`src/rtl/mem_access_arbiter_if.sv`:
```
// Bus bundle between the memory access arbiter, its three requesters
// (processing unit, operator panel, I/O unit) and the core memory block.
interface mem_access_arbiter_if #(
  parameter int ADDR_W = 12,
  parameter int DATA_W = 31
);
  // Requester side
  logic              pu_rd_req;
  logic [ADDR_W-1:0] pu_addr;
  logic              pnl_rd_req;
  logic              pnl_wr_req;
  logic [ADDR_W-1:0] pnl_addr;
  logic [DATA_W-1:0] pnl_wdata;
  logic              io_wr_req;
  logic [ADDR_W-1:0] io_addr;
  logic [DATA_W-1:0] io_wdata;
  logic              pu_done;
  logic              pnl_done;
  logic              io_done;
  logic [DATA_W-1:0] rdata;
  logic              busy;
  logic              timeout_err;
  // Memory side
  logic              mem_read;
  logic              mem_write;
  logic [ADDR_W-1:0] mem_addr;
  logic [DATA_W-1:0] mem_wdata;
  logic              mem_read_reply;
  logic              mem_write_reply;
  logic [DATA_W-1:0] mem_rdata;

  // Arbiter view
  modport master (
    input  pu_rd_req, pu_addr, pnl_rd_req, pnl_wr_req, pnl_addr, pnl_wdata,
    input  io_wr_req, io_addr, io_wdata,
    input  mem_read_reply, mem_write_reply, mem_rdata,
    output pu_done, pnl_done, io_done, rdata, busy, timeout_err,
    output mem_read, mem_write, mem_addr, mem_wdata
  );

  // Requester / memory view
  modport slave (
    output pu_rd_req, pu_addr, pnl_rd_req, pnl_wr_req, pnl_addr, pnl_wdata,
    output io_wr_req, io_addr, io_wdata,
    output mem_read_reply, mem_write_reply, mem_rdata,
    input  pu_done, pnl_done, io_done, rdata, busy, timeout_err,
    input  mem_read, mem_write, mem_addr, mem_wdata
  );
endinterface

```
`src/rtl/mem_access_arbiter.sv`:
```
// Memory access arbiter: sole owner of the core memory port. Grants PU,
// panel and I/O requests round-robin, issues one strobe per access, waits
// for the matching reply (with a watchdog) and returns done/read data.
module mem_access_arbiter #(
  parameter int ADDR_W  = 12,
  parameter int DATA_W  = 31,
  parameter int TIMEOUT = 15
) (
  input  logic                  clk,
  input  logic                  resetn,
  mem_access_arbiter_if.master  bus
);

  localparam int CNT_W = $clog2(TIMEOUT + 1);

  typedef enum logic [1:0] {ST_IDLE, ST_ISSUE, ST_WAIT, ST_DONE} state_t;
  typedef enum logic [1:0] {SRC_IO, SRC_PU, SRC_PNL} src_t;

  state_t            state;
  src_t              rr_ptr;      // first source examined in the next search
  src_t              winner;
  logic              op_wr;
  logic              mask_valid;
  logic [CNT_W-1:0]  wait_cnt;

  logic [2:0]        req_vec;
  logic              grant_any;
  src_t              grant_id;
  logic              grant_wr;
  logic [ADDR_W-1:0] grant_addr;
  logic [DATA_W-1:0] grant_wdata;
  logic              reply_match;
  logic              wait_expired;
  src_t              next_ptr;

  // Round-robin search over {IO, PU, PNL}; the source just served is hidden
  // for the first IDLE cycle so its level request can drop.
  always_comb begin
    logic [1:0] idx;
    idx       = '0;
    req_vec   = {bus.pnl_rd_req | bus.pnl_wr_req, bus.pu_rd_req, bus.io_wr_req};
    if (mask_valid) req_vec[winner] = 1'b0;
    grant_any = 1'b0;
    grant_id  = SRC_IO;
    for (int unsigned i = 0; i < 3; i++) begin
      idx = 2'((32'(rr_ptr) + i) % 3);
      if (!grant_any && req_vec[idx]) begin
        grant_any = 1'b1;
        grant_id  = src_t'(idx);
      end
    end
  end

  // Operands of the candidate winner; a panel write beats a panel read.
  always_comb begin
    grant_wr    = 1'b0;
    grant_addr  = '0;
    grant_wdata = '0;
    case (grant_id)
      SRC_IO: begin
        grant_wr    = 1'b1;
        grant_addr  = bus.io_addr;
        grant_wdata = bus.io_wdata;
      end
      SRC_PU: begin
        grant_addr  = bus.pu_addr;
      end
      SRC_PNL: begin
        grant_wr    = bus.pnl_wr_req;
        grant_addr  = bus.pnl_addr;
        grant_wdata = bus.pnl_wdata;
      end
      default: ;
    endcase
  end

  // WAIT exit conditions and the rotation step past the current winner.
  always_comb begin
    reply_match  = op_wr ? bus.mem_write_reply : bus.mem_read_reply;
    wait_expired = (wait_cnt == CNT_W'(TIMEOUT - 1));
    next_ptr     = SRC_IO;
    case (winner)
      SRC_IO:  next_ptr = SRC_PU;
      SRC_PU:  next_ptr = SRC_PNL;
      default: next_ptr = SRC_IO;
    endcase
  end

  // Access sequencer IDLE -> ISSUE -> WAIT -> DONE with registered outputs.
  always_ff @(posedge clk or negedge resetn) begin
    if (!resetn) begin
      state           <= ST_IDLE;
      rr_ptr          <= SRC_IO;
      winner          <= SRC_IO;
      op_wr           <= 1'b0;
      mask_valid      <= 1'b0;
      wait_cnt        <= '0;
      bus.pu_done     <= 1'b0;
      bus.pnl_done    <= 1'b0;
      bus.io_done     <= 1'b0;
      bus.rdata       <= '0;
      bus.busy        <= 1'b0;
      bus.timeout_err <= 1'b0;
      bus.mem_read    <= 1'b0;
      bus.mem_write   <= 1'b0;
      bus.mem_addr    <= '0;
      bus.mem_wdata   <= '0;
    end else begin
      bus.mem_read  <= 1'b0;
      bus.mem_write <= 1'b0;
      bus.pu_done   <= 1'b0;
      bus.pnl_done  <= 1'b0;
      bus.io_done   <= 1'b0;
      case (state)
        ST_IDLE: begin
          mask_valid <= 1'b0;
          if (grant_any) begin
            winner        <= grant_id;
            op_wr         <= grant_wr;
            bus.mem_addr  <= grant_addr;
            bus.mem_wdata <= grant_wdata;
            bus.mem_read  <= !grant_wr;
            bus.mem_write <= grant_wr;
            bus.busy      <= 1'b1;
            state         <= ST_ISSUE;
          end
        end
        ST_ISSUE: begin
          wait_cnt <= '0;
          state    <= ST_WAIT;
        end
        ST_WAIT: begin
          // A matching reply takes precedence over an expiring watchdog.
          if (reply_match || wait_expired) begin
            if (reply_match && !op_wr) bus.rdata <= bus.mem_rdata;
            if (!reply_match) bus.timeout_err <= 1'b1;
            bus.io_done  <= (winner == SRC_IO);
            bus.pu_done  <= (winner == SRC_PU);
            bus.pnl_done <= (winner == SRC_PNL);
            state        <= ST_DONE;
          end else begin
            wait_cnt <= wait_cnt + CNT_W'(1);
          end
        end
        ST_DONE: begin
          rr_ptr     <= next_ptr;
          mask_valid <= 1'b1;
          bus.busy   <= 1'b0;
          state      <= ST_IDLE;
        end
        default: state <= ST_IDLE;
      endcase
    end
  end

endmodule
```
`src/flat_wrapper.sv`:
```
// flat-port wrapper written by rule: the top's interface ports become plain ports
module mem_access_arbiter_flat 
#(
  parameter int ADDR_W  = 12,
  parameter int DATA_W  = 31,
  parameter int TIMEOUT = 15
)
  (clk, resetn, bus_pu_rd_req, bus_pu_addr, bus_pnl_rd_req, bus_pnl_wr_req, bus_pnl_addr, bus_pnl_wdata, bus_io_wr_req, bus_io_addr, bus_io_wdata, bus_mem_read_reply, bus_mem_write_reply, bus_mem_rdata, bus_pu_done, bus_pnl_done, bus_io_done, bus_rdata, bus_busy, bus_timeout_err, bus_mem_read, bus_mem_write, bus_mem_addr, bus_mem_wdata);
  mem_access_arbiter_if #(.ADDR_W(ADDR_W), .DATA_W(DATA_W)) bus_i ();
  input  logic clk;
  input  logic resetn;
  input wire logic [$bits(bus_i.pu_rd_req)-1:0] bus_pu_rd_req;
  input wire logic [$bits(bus_i.pu_addr)-1:0] bus_pu_addr;
  input wire logic [$bits(bus_i.pnl_rd_req)-1:0] bus_pnl_rd_req;
  input wire logic [$bits(bus_i.pnl_wr_req)-1:0] bus_pnl_wr_req;
  input wire logic [$bits(bus_i.pnl_addr)-1:0] bus_pnl_addr;
  input wire logic [$bits(bus_i.pnl_wdata)-1:0] bus_pnl_wdata;
  input wire logic [$bits(bus_i.io_wr_req)-1:0] bus_io_wr_req;
  input wire logic [$bits(bus_i.io_addr)-1:0] bus_io_addr;
  input wire logic [$bits(bus_i.io_wdata)-1:0] bus_io_wdata;
  input wire logic [$bits(bus_i.mem_read_reply)-1:0] bus_mem_read_reply;
  input wire logic [$bits(bus_i.mem_write_reply)-1:0] bus_mem_write_reply;
  input wire logic [$bits(bus_i.mem_rdata)-1:0] bus_mem_rdata;
  output wire logic [$bits(bus_i.pu_done)-1:0] bus_pu_done;
  output wire logic [$bits(bus_i.pnl_done)-1:0] bus_pnl_done;
  output wire logic [$bits(bus_i.io_done)-1:0] bus_io_done;
  output wire logic [$bits(bus_i.rdata)-1:0] bus_rdata;
  output wire logic [$bits(bus_i.busy)-1:0] bus_busy;
  output wire logic [$bits(bus_i.timeout_err)-1:0] bus_timeout_err;
  output wire logic [$bits(bus_i.mem_read)-1:0] bus_mem_read;
  output wire logic [$bits(bus_i.mem_write)-1:0] bus_mem_write;
  output wire logic [$bits(bus_i.mem_addr)-1:0] bus_mem_addr;
  output wire logic [$bits(bus_i.mem_wdata)-1:0] bus_mem_wdata;
  assign bus_i.pu_rd_req = bus_pu_rd_req;
  assign bus_i.pu_addr = bus_pu_addr;
  assign bus_i.pnl_rd_req = bus_pnl_rd_req;
  assign bus_i.pnl_wr_req = bus_pnl_wr_req;
  assign bus_i.pnl_addr = bus_pnl_addr;
  assign bus_i.pnl_wdata = bus_pnl_wdata;
  assign bus_i.io_wr_req = bus_io_wr_req;
  assign bus_i.io_addr = bus_io_addr;
  assign bus_i.io_wdata = bus_io_wdata;
  assign bus_i.mem_read_reply = bus_mem_read_reply;
  assign bus_i.mem_write_reply = bus_mem_write_reply;
  assign bus_i.mem_rdata = bus_mem_rdata;
  assign bus_pu_done = bus_i.pu_done;
  assign bus_pnl_done = bus_i.pnl_done;
  assign bus_io_done = bus_i.io_done;
  assign bus_rdata = bus_i.rdata;
  assign bus_busy = bus_i.busy;
  assign bus_timeout_err = bus_i.timeout_err;
  assign bus_mem_read = bus_i.mem_read;
  assign bus_mem_write = bus_i.mem_write;
  assign bus_mem_addr = bus_i.mem_addr;
  assign bus_mem_wdata = bus_i.mem_wdata;
  mem_access_arbiter #(.ADDR_W(ADDR_W), .DATA_W(DATA_W), .TIMEOUT(TIMEOUT)) u_core (.clk(clk), .resetn(resetn), .bus(bus_i));
endmodule
```
`config.mk`:
```
export PLATFORM = asap7
export DESIGN_NAME = mem_access_arbiter_flat
export DESIGN_NICKNAME = d
export VERILOG_FILES = /design/src/rtl/mem_access_arbiter_if.sv /design/src/rtl/mem_access_arbiter.sv /design/src/flat_wrapper.sv
export SDC_FILE = /design/constraint.sdc
export NUM_CORES = 1
export LEC_CHECK = 0
export ABC_CLOCK_PERIOD_IN_PS = 1220
export BUFFER_PORTS_ARGS = -buffer_cell BUFx2_ASAP7_75t_R
export CAP_MARGIN = 25
export CORE_MARGIN = 2
export CORE_UTILIZATION = 30
export CORNER = WC
export CTS_BUF_LIST = BUFx4_ASAP7_75t_R BUFx8_ASAP7_75t_R BUFx16f_ASAP7_75t_R
export CTS_CLUSTER_DIAMETER = 15
export CTS_CLUSTER_SIZE = 10
export DETAILED_ROUTE_END_ITERATION = 10
export PLACE_DENSITY = 0.51
export SLEW_MARGIN = 20
export SYNTH_ARGS = -nofsm -noshare
export SYNTH_HDL_FRONTEND = slang
export SYNTH_SLANG_ARGS = --single-unit
export TNS_END_PERCENT = 10
```
`constraint.sdc`:
```
# times in ps, capacitances in fF
create_clock -name clk -period 1220 [get_ports clk]
set_clock_uncertainty 5 [all_clocks]
set_input_delay 61 -clock clk [delete_from_list [all_inputs] [get_ports clk]]
set_output_delay 61 -clock clk [all_outputs]
set_load 2 [all_outputs]
```
==> results of run 1 <==
power by group:
part	switching, mW	internal [mW]	leakage (nW)	total, mW
sequential	0.0221	0.115	215	0.138
combinational	0.105	0.113	645	0.219
clock	0.0242	0.0163	27.8	0.0405
total	0.151	0.245	888	0.397
cell usage after synthesis (all sizes together) (5+ instances only):
master     number  area share [%]
AND2            6            0.79
AO21           37             4.9
AO222          31             8.2
AO32           15             2.7
AOI21           6             1.1
BUF            28             3.5
DFFASRHQN      93              53
INV            98             6.5
NAND2          21             2.8
NOR2           33             4.3
OA21           17             2.6
OA31           13             4.3
OAI21           5            0.88
metrics by stage:
| stage | hold slack (ps) | setup WS [ps] | std cells | total power, mW |
|---|---|---|---|---|
| finish | 8.305 | 602.6 | 938 | 0.3969 |
| global route | -0.1759 | 587.5 | 938 | 0.4144 |
| CTS | 4.144 | 607.2 | 930 | 0.3998 |
| detailed placement | 75.19 | 640.3 | 820 | 0.3403 |
| global placement | 76.48 | 658.3 | 820 | 0.3375 |
| floorplan | 27.75 | 789.6 | 520 | 0.2884 |
layer usage:
metal | track usage (%) | part of all wire (%)
M2 | 12.52 | 32
M3 | 13.49 | 48
M4 | 2.293 | 8.0
M5 | 5.243 | 12
M6 | 0 | 0
M7 | 0 | 0
worst max-delay path by stage:
stage	from	end	slack, ps	depth (start not counted)
after floorplan	u_core.winner[1]	u_core.bus.mem_read	790	6
after global placement	u_core.winner[1]	u_core.bus.mem_wdata[0]	658	5
after detailed placement	u_core.winner[1]	u_core.bus.mem_wdata[0]	640	5
after CTS	u_core.winner[1]	u_core.bus.mem_wdata[27]	607	6
after global routing	u_core.winner[1]	u_core.bus.mem_wdata[27]	588	6
final	u_core.winner[1]	u_core.bus.mem_wdata[17]	603	6
kinds of logic after synthesis:
logic type               share of synthesized area [%]
flip-flops                                       52.99
adder cells (fa/ha/maj)                         0.1972
XOR/XNOR                                        0.4821
other                                          0.06575
AO/OA/AOI/OAI                                    26.25
buffers and inverters                            10.04
AND/OR/NAND/NOR                                  9.972
cell type report:
class,instances,area [um2],share of cell area (%)
Sequential cell,93,35.25,36.31
Multi-Input combinational cell,208,24.55,25.29
Timing Repair Buffer,322,24.07,24.79
Inverter,98,4.330,4.459
Tie cell,93,4.068,4.189
Tap cell,108,3.149,3.243
Clock buffer,11,1.268,1.306
Clock inverter,5,0.4082,0.4204
worst max-delay path, stage by stage, from the launching register on:
cell and delay, ps:
DFFASRHQNx1_ASAP7_75t_R 134, INVx3_ASAP7_75t_R 29, AO32x2_ASAP7_75t_R 74, AOI221x1_ASAP7_75t_R 97, AND2x2_ASAP7_75t_R 136, AO222x2_ASAP7_75t_R 73
BUFx2_ASAP7_75t_R 28
timing repair:
action	CTS	global route
hold buffers	94	6
setup buffers	0	0
endpoints found under the hold margin	75	8
flip-flops by register name (all words and copies together) (netlist names):
| signal | count |
|---|---|
| u_core.mask_valid | 1 |
| u_core.winner | 2 |
| u_core.bus.mem_wdata | 31 |
| u_core.bus.mem_write | 1 |
| u_core.bus.busy | 1 |
| u_core.bus.pnl_done | 1 |
| u_core.state | 2 |
| u_core.rr_ptr | 2 |
| u_core.bus.io_done | 1 |
| u_core.bus.pu_done | 1 |
| u_core.bus.timeout_err | 1 |
| u_core.bus.mem_addr | 12 |
| u_core.bus.rdata | 31 |
| u_core.op_wr | 1 |
| u_core.wait_cnt | 4 |
| u_core.bus.mem_read | 1 |
==> run_results.csv, run 1 <==
group,metric,value,unit
timing,slew-limit-headroom,29.17,%
layout,area_growth_syn_to_layout,45.96,%
synthesis,async_reset_ff_share,100.0,%
hold_path,hold_depth,3,
hold_path,hp-class,"in2reg",
routing,drt-vias-per-instance,6.145,
layout,final_antenna_diode_count,0,
die,die-height,18.89,um
clock_tree,htreeDepth,3,
clock_tree,cts.sinks,93,
place,io_buffers,217,
clock_tree,cts_tree,"done",
layout,fillers,1146,
die,rows,54,
timing,min_period,617.4,ps
layout,stdcell_area,97.10,um2
worst_setup_path,worst_setup_path_end_kind,"register",
routing,routed-via-count,5764,
worst_setup_path,critical_path.reg2reg.endpoint,"u_core.bus.mem_wdata[17]",
global_route,globalRoute.totalOverflow,0,
routing,m4RoutedLength,165,um
hold_path,timing.hold.worst.start,"bus_mem_rdata[12]",
worst_setup_path,criticalPathCategory,"reg2reg",
routing,drt_wl_total,2066,um
clock_tree,clkLatencyLatePin,96,ps
global_route,grt_util_all_layers,6.801,%
synthesis,syn-mean-instance-area,0.1554,um2
pwr,powerDensity,4088,nW/um2
synthesis,synthesis.instances,428,
timing,achievable-frequency,1620,MHz
worst_setup_path,cp_data_required_time,1282,ps
worst_setup_path,reg2reg_slack,603,ps
status,outcome,"completed",
clock_tree,cts_root_buf,"BUFx4_ASAP7_75t_R",
pwr,worst_ir_drop_vdd,0.9090,mV
routing,route.antenna.remaining_nets,0,
worst_setup_path,crit-reg2reg-launch,"u_core.winner[1]",
routing,routedLengthm2,661,um
timing,fin_tns_setup,0,ps
timing,timing.final.crit_share,50.60,%
synthesis,top_reg_cell_synth,"DFFASRHQNx1_ASAP7_75t_R",
layout,mostFrequentLayoutCell,"BUFx2_ASAP7_75t_R",
routing,post-route-drc-count,0,
routing,firstDrtPassIters,3,
worst_setup_path,critPathMaxFanout,32,
place,gpl.final_weighted_congestion,0.5786,
die,floorplan.die_area,356.9,um2
hold_path,holdPathEnd,"u_core.bus.rdata[12]",
synthesis,syn_area,66.53,um2
synthesis,synth_seq_area_share,52.99,%
global_route,grt_first_pass_wirelength,3093,um
global_route,grt_start_max_net_pins,63,
flow_run,max_cap_violations,0,
layout,finish.utilization,45.01,%
layout,drive_gt1_share,50.60,%
worst_setup_path,worstPathArrival,680,ps
routing,wire_per_inst,2.203,um
timing,slew_viol_final,0,
layout,final_cell_mix,"BUFx2_ASAP7_75t_R, INVx1_ASAP7_75t_R, DFFASRHQNx1_ASAP7_75t_R, TIEHIx1_ASAP7_75t_R, AO21x1_ASAP7_75t_R",
timing,final_hold_viol_count,0,
clock_tree,numCtsBuffers,9,
synthesis,synth.lib_cells_used.distinct,34,
die,core_region_area,215.7,um2
global_route,grt_pass1_vias,5556,
clock_tree,clock_transition_at_path_regs,45,ps
worst_setup_path,register_to_register_path_depth,6,
timing,final-setup-viol-count,0,
routing,wl_m3,997,um
place,dp.final_hpwl,1614,um
synthesis,yosysWarnings,1,
timing,rsz0062_at_grt,"false",
clock_tree,cts_repair_resize_count,0,
clock_tree,cts_max_path_buffers,2,
routing,drt_iter0_drc,134,
layout,nNetsFinal,962,
die,initial_utilization,30.84,%
die,io-pin-count,218,
pwr,leakage,887.7,nW
timing,worst_pin_slew,226.7,ps
place,dpl-instance-area,87.49,um2
die,die_width,18.89,um
worst_setup_path,setup.worst_path.start_class,"register",
synthesis,yosys_register_bits,93,
Note: power is estimated with default switching activity, not from simulation.
==> run 2: changes to the inputs <==
Settings changed: ABC_CLOCK_PERIOD_IN_PS 1220 to 640.
Clock period 1220 ps to 640 ps, I/O delays scaled along.
==> run 2 against run 1 <==
  * Fmax increased by 12%
  * Setup slack lost 510 ps
  * Utilization up 5.2 points
  * Sequential cell count unchanged
  * Register-to-register slack lost 510 ps
  * Sequential power is 91% higher
  * Non-clock buffer count up 143
  * Critical path depth did not move
  * Count of clock-buffer cells in the layout fell by 2
  * Power grew 100%
  * Final cell count is 15% higher
  * Clock power is 90% higher
==> run_results.csv, run 2 (synthesis results as in run 1) <==
group,metric,value,unit
status,outcome,"completed",
worst_setup_path,criticalPathCategory,"reg2reg",
pwr,powerDensity,7361,nW/um2
timing,final_hold_viol_count,0,
die,rows,54,
worst_setup_path,cp_data_required_time,704,ps
clock_tree,cts_root_buf,"BUFx4_ASAP7_75t_R",
worst_setup_path,setup.worst_path.start_class,"register",
layout,mostFrequentLayoutCell,"BUFx2_ASAP7_75t_R",
layout,final_antenna_diode_count,0,
clock_tree,cts_max_path_buffers,2,
place,gpl.final_weighted_congestion,0.5731,
timing,worst_pin_slew,199.4,ps
timing,final-setup-viol-count,0,
clock_tree,numCtsBuffers,9,
timing,rsz0062_at_grt,"false",
clock_tree,cts_tree,"done",
die,initial_utilization,30.84,%
pwr,worst_ir_drop_vdd,2.003,mV
layout,multiInputGateArea,24.55,um2
clock_tree,cts.sinks,93,
layout,nNetsFinal,1105,
routing,drt_wl_total,2197,um
worst_setup_path,worstPathArrival,616,ps
routing,firstDrtPassIters,4,
routing,wire_per_inst,2.032,um
hold_path,hp-class,"in2reg",
clock_tree,cts_setup_buffers,0,
die,die_width,18.89,um
routing,drt_iter0_drc,175,
routing,drt-vias-per-instance,5.986,
global_route,grt_first_pass_wirelength,3222,um
global_route,grt_pass1_vias,6023,
worst_setup_path,critPathMaxFanout,31,
timing,timing.final.crit_share,86.28,%
worst_setup_path,worst_setup_path_end_kind,"register",
global_route,grt_util_all_layers,7.069,%
global_route,globalRoute.totalOverflow,0,
routing,post-route-drc-count,0,
place,io_buffers,217,
layout,stdcell_area,108.2,um2
timing,fin_tns_setup,0,ps
layout,drive_gt1_share,57.86,%
clock_tree,cts_repair_resize_count,0,
pwr,leakage,1027,nW
timing,slew_viol_final,0,
layout,fillers,1159,
place,dpl-instance-area,87.80,um2
timing,achievable-frequency,1811,MHz
die,io-pin-count,218,
die,die-height,18.89,um
die,floorplan.die_area,356.9,um2
clock_tree,htreeDepth,3,
clock_tree,clock_transition_at_path_regs,45,ps
routing,route.antenna.remaining_nets,0,
layout,ff_latch_area,35.25,um2
global_route,grt_start_max_net_pins,63,
timing,min_period,552.2,ps
layout,final_cell_mix,"BUFx2_ASAP7_75t_R, INVx1_ASAP7_75t_R, DFFASRHQNx1_ASAP7_75t_R, TIEHIx1_ASAP7_75t_R, AO21x1_ASAP7_75t_R",
die,core_region_area,215.7,um2
clock_tree,clkLatencyLatePin,97,ps
flow_run,max_cap_violations,0,
layout,reg.largest.list,"u_core.bus.mem_wdata x31, u_core.bus.rdata x31, u_core.bus.mem_addr x12",
layout,area_growth_syn_to_layout,62.70,%
place,dp.final_hpwl,1618,um
timing,slew-limit-headroom,37.69,%
routing,routed-via-count,6471,
==> run 2: final cells by class <==
| cell class | count | area share [%] |
|---|---|---|
| inverters | 98 | 4.001 |
| repair buffers | 465 | 32.02 |
| tie cells | 93 | 3.758 |
| multi-input cells | 208 | 22.68 |
| clock buffers | 9 | 0.8486 |
| flip-flops and latches | 93 | 32.57 |
| well taps | 108 | 2.909 |
| clock inverters | 7 | 1.212 |
==> run 2: path summary, 6_finish.rpt <==
path / start / end / slack [ps] / cells after the start
max in group asynchronous: resetn / u_core.bus.mem_wdata[23] / 387 / 8
worst min-delay path: bus_pnl_wr_req / u_core.op_wr / 4 / 4
worst min register to register: u_core.bus.timeout_err / u_core.bus.timeout_err / 75 / 1
worst max register to register: u_core.winner[1] / u_core.bus.mem_wdata[21] / 88 / 6
worst max-delay path: u_core.winner[1] / u_core.bus.mem_wdata[21] / 88 / 6
min in group asynchronous: resetn / u_core.bus.rdata[12] / 15 / 5
==> run 2: power breakdown <==
part           total [mW]  leakage (nW)  switching [mW]  internal, mW
registers           0.263           215          0.0426         0.220
logic               0.457           786           0.211         0.245
clock network      0.0769          26.0          0.0513        0.0256
==> run 2: per-layer routing <==
metal / vias to the layer above / global-route usage, % / wire (um)
M1: 2441 / - / -
M3: 444 / 13.95 / 1104
M7: - / 0 / 0
M4: 192 / 2.196 / 182
M5: 0 / 6.184 / 247
M2: 3394 / 12.62 / 664
M6: 0 / 0 / 0
==> run 2: timing repair <==
item	in CTS	in global routing
hold buffers	168	73
endpoints found under the setup margin	0	0
hold endpoints to repair	136	91
==> run 2: metrics by stage <==
step / instances / setup slack (ps) / power (mW) / util (%) / hold slack [ps]
after global placement: 822 / 135.2 / 0.6458 / 40.70 / 63.57
after detailed placement: 822 / 124.9 / 0.6507 / 40.70 / 63.67
after CTS: 1006 / 92.67 / 0.7804 / 47.41 / -32.23
after floorplan: 520 / 209.6 / 0.5492 / - / -1.248
final: 1081 / 87.82 / 0.7968 / 50.18 / 4.061
after global routing: 1081 / 69.53 / 0.8311 / 50.18 / -0.9481
==> run 2: worst max-delay path, cell delays in order (launching register included) <==
cell and delay [ps]:
DFFASRHQNx1_ASAP7_75t_R 139, INVx3_ASAP7_75t_R 31, AO32x2_ASAP7_75t_R 59, AND2x2_ASAP7_75t_R 62, OA21x2_ASAP7_75t_R 116, AO222x2_ASAP7_75t_R 75, BUFx2_ASAP7_75t_R 28
==> run 3: changes to the inputs <==
Settings changed: CORE_MARGIN 2 to 3.
==> run 3 against run 2 <==
  * Hold slack better by 3.7 ps
  * Cell area down 1.6%
  * Wire length up 8.1%
  * Count of clock-buffer cells in the layout up 2
  * Clock power up 1%
  * Setup slack worse by 2.6 ps
  * Fmax down 0.48%
  * Non-clock buffer count down 10
  * Die area up 22%
  * Critical path depth unchanged
  * First-iteration DRC count down 0.57%
  * Largest cell class unchanged
  * Largest power group unchanged
==> run_results.csv, run 3 (synthesis results as in run 1) <==
group,metric,value,unit
worst_setup_path,worst_setup_path_end_kind,"register",
layout,final_cell_mix,"BUFx2_ASAP7_75t_R, INVx1_ASAP7_75t_R, DFFASRHQNx1_ASAP7_75t_R, TIEHIx1_ASAP7_75t_R, AO21x1_ASAP7_75t_R",
routing,wl_m3,989,um
worst_setup_path,worstPathArrival,617,ps
timing,fin_tns_setup,0,ps
routing,route.antenna.remaining_nets,0,
routing,routed-via-count,6363,
place,dpl-instance-area,87.98,um2
layout,final_antenna_diode_count,0,
worst_setup_path,cp_data_required_time,702,ps
die,initial_utilization,30.73,%
global_route,globalRoute.busiestLayer,"M2",
timing,min_period,554.8,ps
worst_setup_path,slowest_stage,"DFFASRHQNx1_ASAP7_75t_R",
layout,reg.largest.list,"u_core.bus.mem_wdata x31, u_core.bus.rdata x31, u_core.bus.mem_addr x12",
global_route,grt.m3_usage,10.82,%
worst_setup_path,critical-path-max-stage-delay,139,ps
global_route,globalRoute.totalOverflow,0,
timing,achievable-frequency,1802,MHz
clock_tree,cts_root_buf,"BUFx4_ASAP7_75t_R",
place,gpl.final_weighted_congestion,0.5209,
pwr,leakage,1010,nW
routing,firstDrtPassIters,4,
pwr,worst_ir_drop_vdd,1.842,mV
layout,mostFrequentLayoutCell,"BUFx2_ASAP7_75t_R",
status,outcome,"completed",
pwr,powerDensity,7427,nW/um2
worst_setup_path,critical_path.n_buffers_inverters,2,
routing,drt_wl_total,2374,um
timing,slew-limit-headroom,38.88,%
layout,stdcell_area,106.5,um2
routing,wire_per_inst,2.217,um
hold_path,hold_depth,4,
worst_setup_path,criticalPathCategory,"reg2reg",
routing,post-route-drc-count,0,
worst_setup_path,critPathMaxFanout,31,
worst_setup_path,crit_chain,"INVx3 -> AO32x2 -> AND2x2 -> OA21x2 -> AO222x2 -> BUFx2",
global_route,grt_first_pass_wirelength,3325,um
timing,fin_hold_ws,7.752,ps
routing,drt-vias-per-instance,5.941,
layout,final_cells,1071,
clock_tree,clock_transition_at_path_regs,45,ps
routing,drt_iter0_drc,174,
timing,slew_viol_final,0,
global_route,grt_util_all_layers,6.214,%
timing,timing.final.crit_share,86.69,%
clock_tree,cts_max_path_buffers,2,
place,placedCellCount,825,
clock_tree,clkLatencyLatePin,96,ps
timing,final_hold_viol_count,0,
layout,nNetsFinal,1095,
place,dp.final_hpwl,1777,um
worst_setup_path,reg2reg_slack,85,ps
routing,routedLengthm2,758,um
clock_tree,cts_tree,"done",
die,io-pin-count,218,
flow_run,max_cap_violations,0,
die,die_width,20.89,um
global_route,grt_pass1_vias,5689,
die,rows,54,
layout,finish.utilization,49.20,%
layout,area_growth_syn_to_layout,60.11,%
worst_setup_path,path_delay_family,"compound AO/OA/AOI/OAI gates",
worst_setup_path,setup.worst_path.start_class,"register",
timing,rsz0062_at_grt,"false",
clock_tree,cts.sinks,93,
place,io_buffers,217,
die,core_region_area,216.5,um2
clock_tree,cts_setup_buffers,0,
worst_setup_path,critical_path_depth,6,
routing,m4RoutedLength,356,um
die,die-height,20.89,um
clock_tree,htreeDepth,3,
worst_setup_path,register_to_register_path_depth,6,
layout,drive_gt1_share,57.42,%
global_route,m2_usage,11.40,%
die,floorplan.die_area,436.4,um2
hold_path,hp-class,"in2reg",
clock_tree,numCtsBuffers,9,
global_route,m4_layer_usage_reported_by_global_route,4.325,%
global_route,grt_start_max_net_pins,57,
timing,final-setup-viol-count,0,
timing,worst_pin_slew,195.6,ps
==> run 3: cell types whose count changed in the layout (fill, tap and decap cells not counted), sizes merged <==
cell,before,now
BUF,474,466
CKINVDC,3,0
INV,102,103
==> run 3: through the flow <==
stage                     power (mW)  worst slack [ps]
after floorplan               0.5492             209.6
after global placement        0.6508             127.6
after detailed placement      0.6543             120.4
after CTS                     0.7816             88.16
after global routing          0.8274             64.18
final                         0.7911             85.19
==> run 3: timing repair <==
action / 4_1_cts / 5_1_grt
hold buffers: 169 / 61
setup endpoints to repair: 0 / 0
endpoints found under the hold margin: 132 / 51
==> run 3: final timing paths <==
path	start	to
max	u_core.winner[1]	u_core.bus.mem_wdata[30]
min	bus_mem_rdata[21]	u_core.bus.rdata[21]
max reg2reg	u_core.winner[1]	u_core.bus.mem_wdata[30]
min reg2reg	u_core.bus.timeout_err	u_core.bus.timeout_err
max in group asynchronous	resetn	u_core.rr_ptr[1]
min in group asynchronous	resetn	u_core.op_wr
==> run 3: tightest hold or removal path, stage by stage <==
cell and delay [ps]:
BUFx2_ASAP7_75t_R 24, BUFx2_ASAP7_75t_R 27, BUFx2_ASAP7_75t_R 27, AO21x1_ASAP7_75t_R 31
==> run 3: final cells by class <==
cell class / count / area (um2)
Clock inverter: 5 / 0.4082
Inverter: 98 / 4.330
Tie cell: 93 / 4.068
Sequential cell: 93 / 35.25
Multi-Input combinational cell: 208 / 24.55
Fill cell: 1099 / 110.0
Timing Repair Buffer: 455 / 33.49
Tap cell: 108 / 3.149
Clock buffer: 11 / 1.268
==> run 3: per-layer routing <==
layer | up-vias | share of wire (%)
M1 | 2421 | -
M2 | 3332 | 32
M3 | 450 | 42
M4 | 156 | 15
M5 | 4 | 11
M6 | 0 | 0
M7 | - | 0
==> run 3: power breakdown <==
part,switching (mW),internal [mW]
sequential,0.0425,0.220
combinational,0.211,0.239
clock,0.0468,0.0310
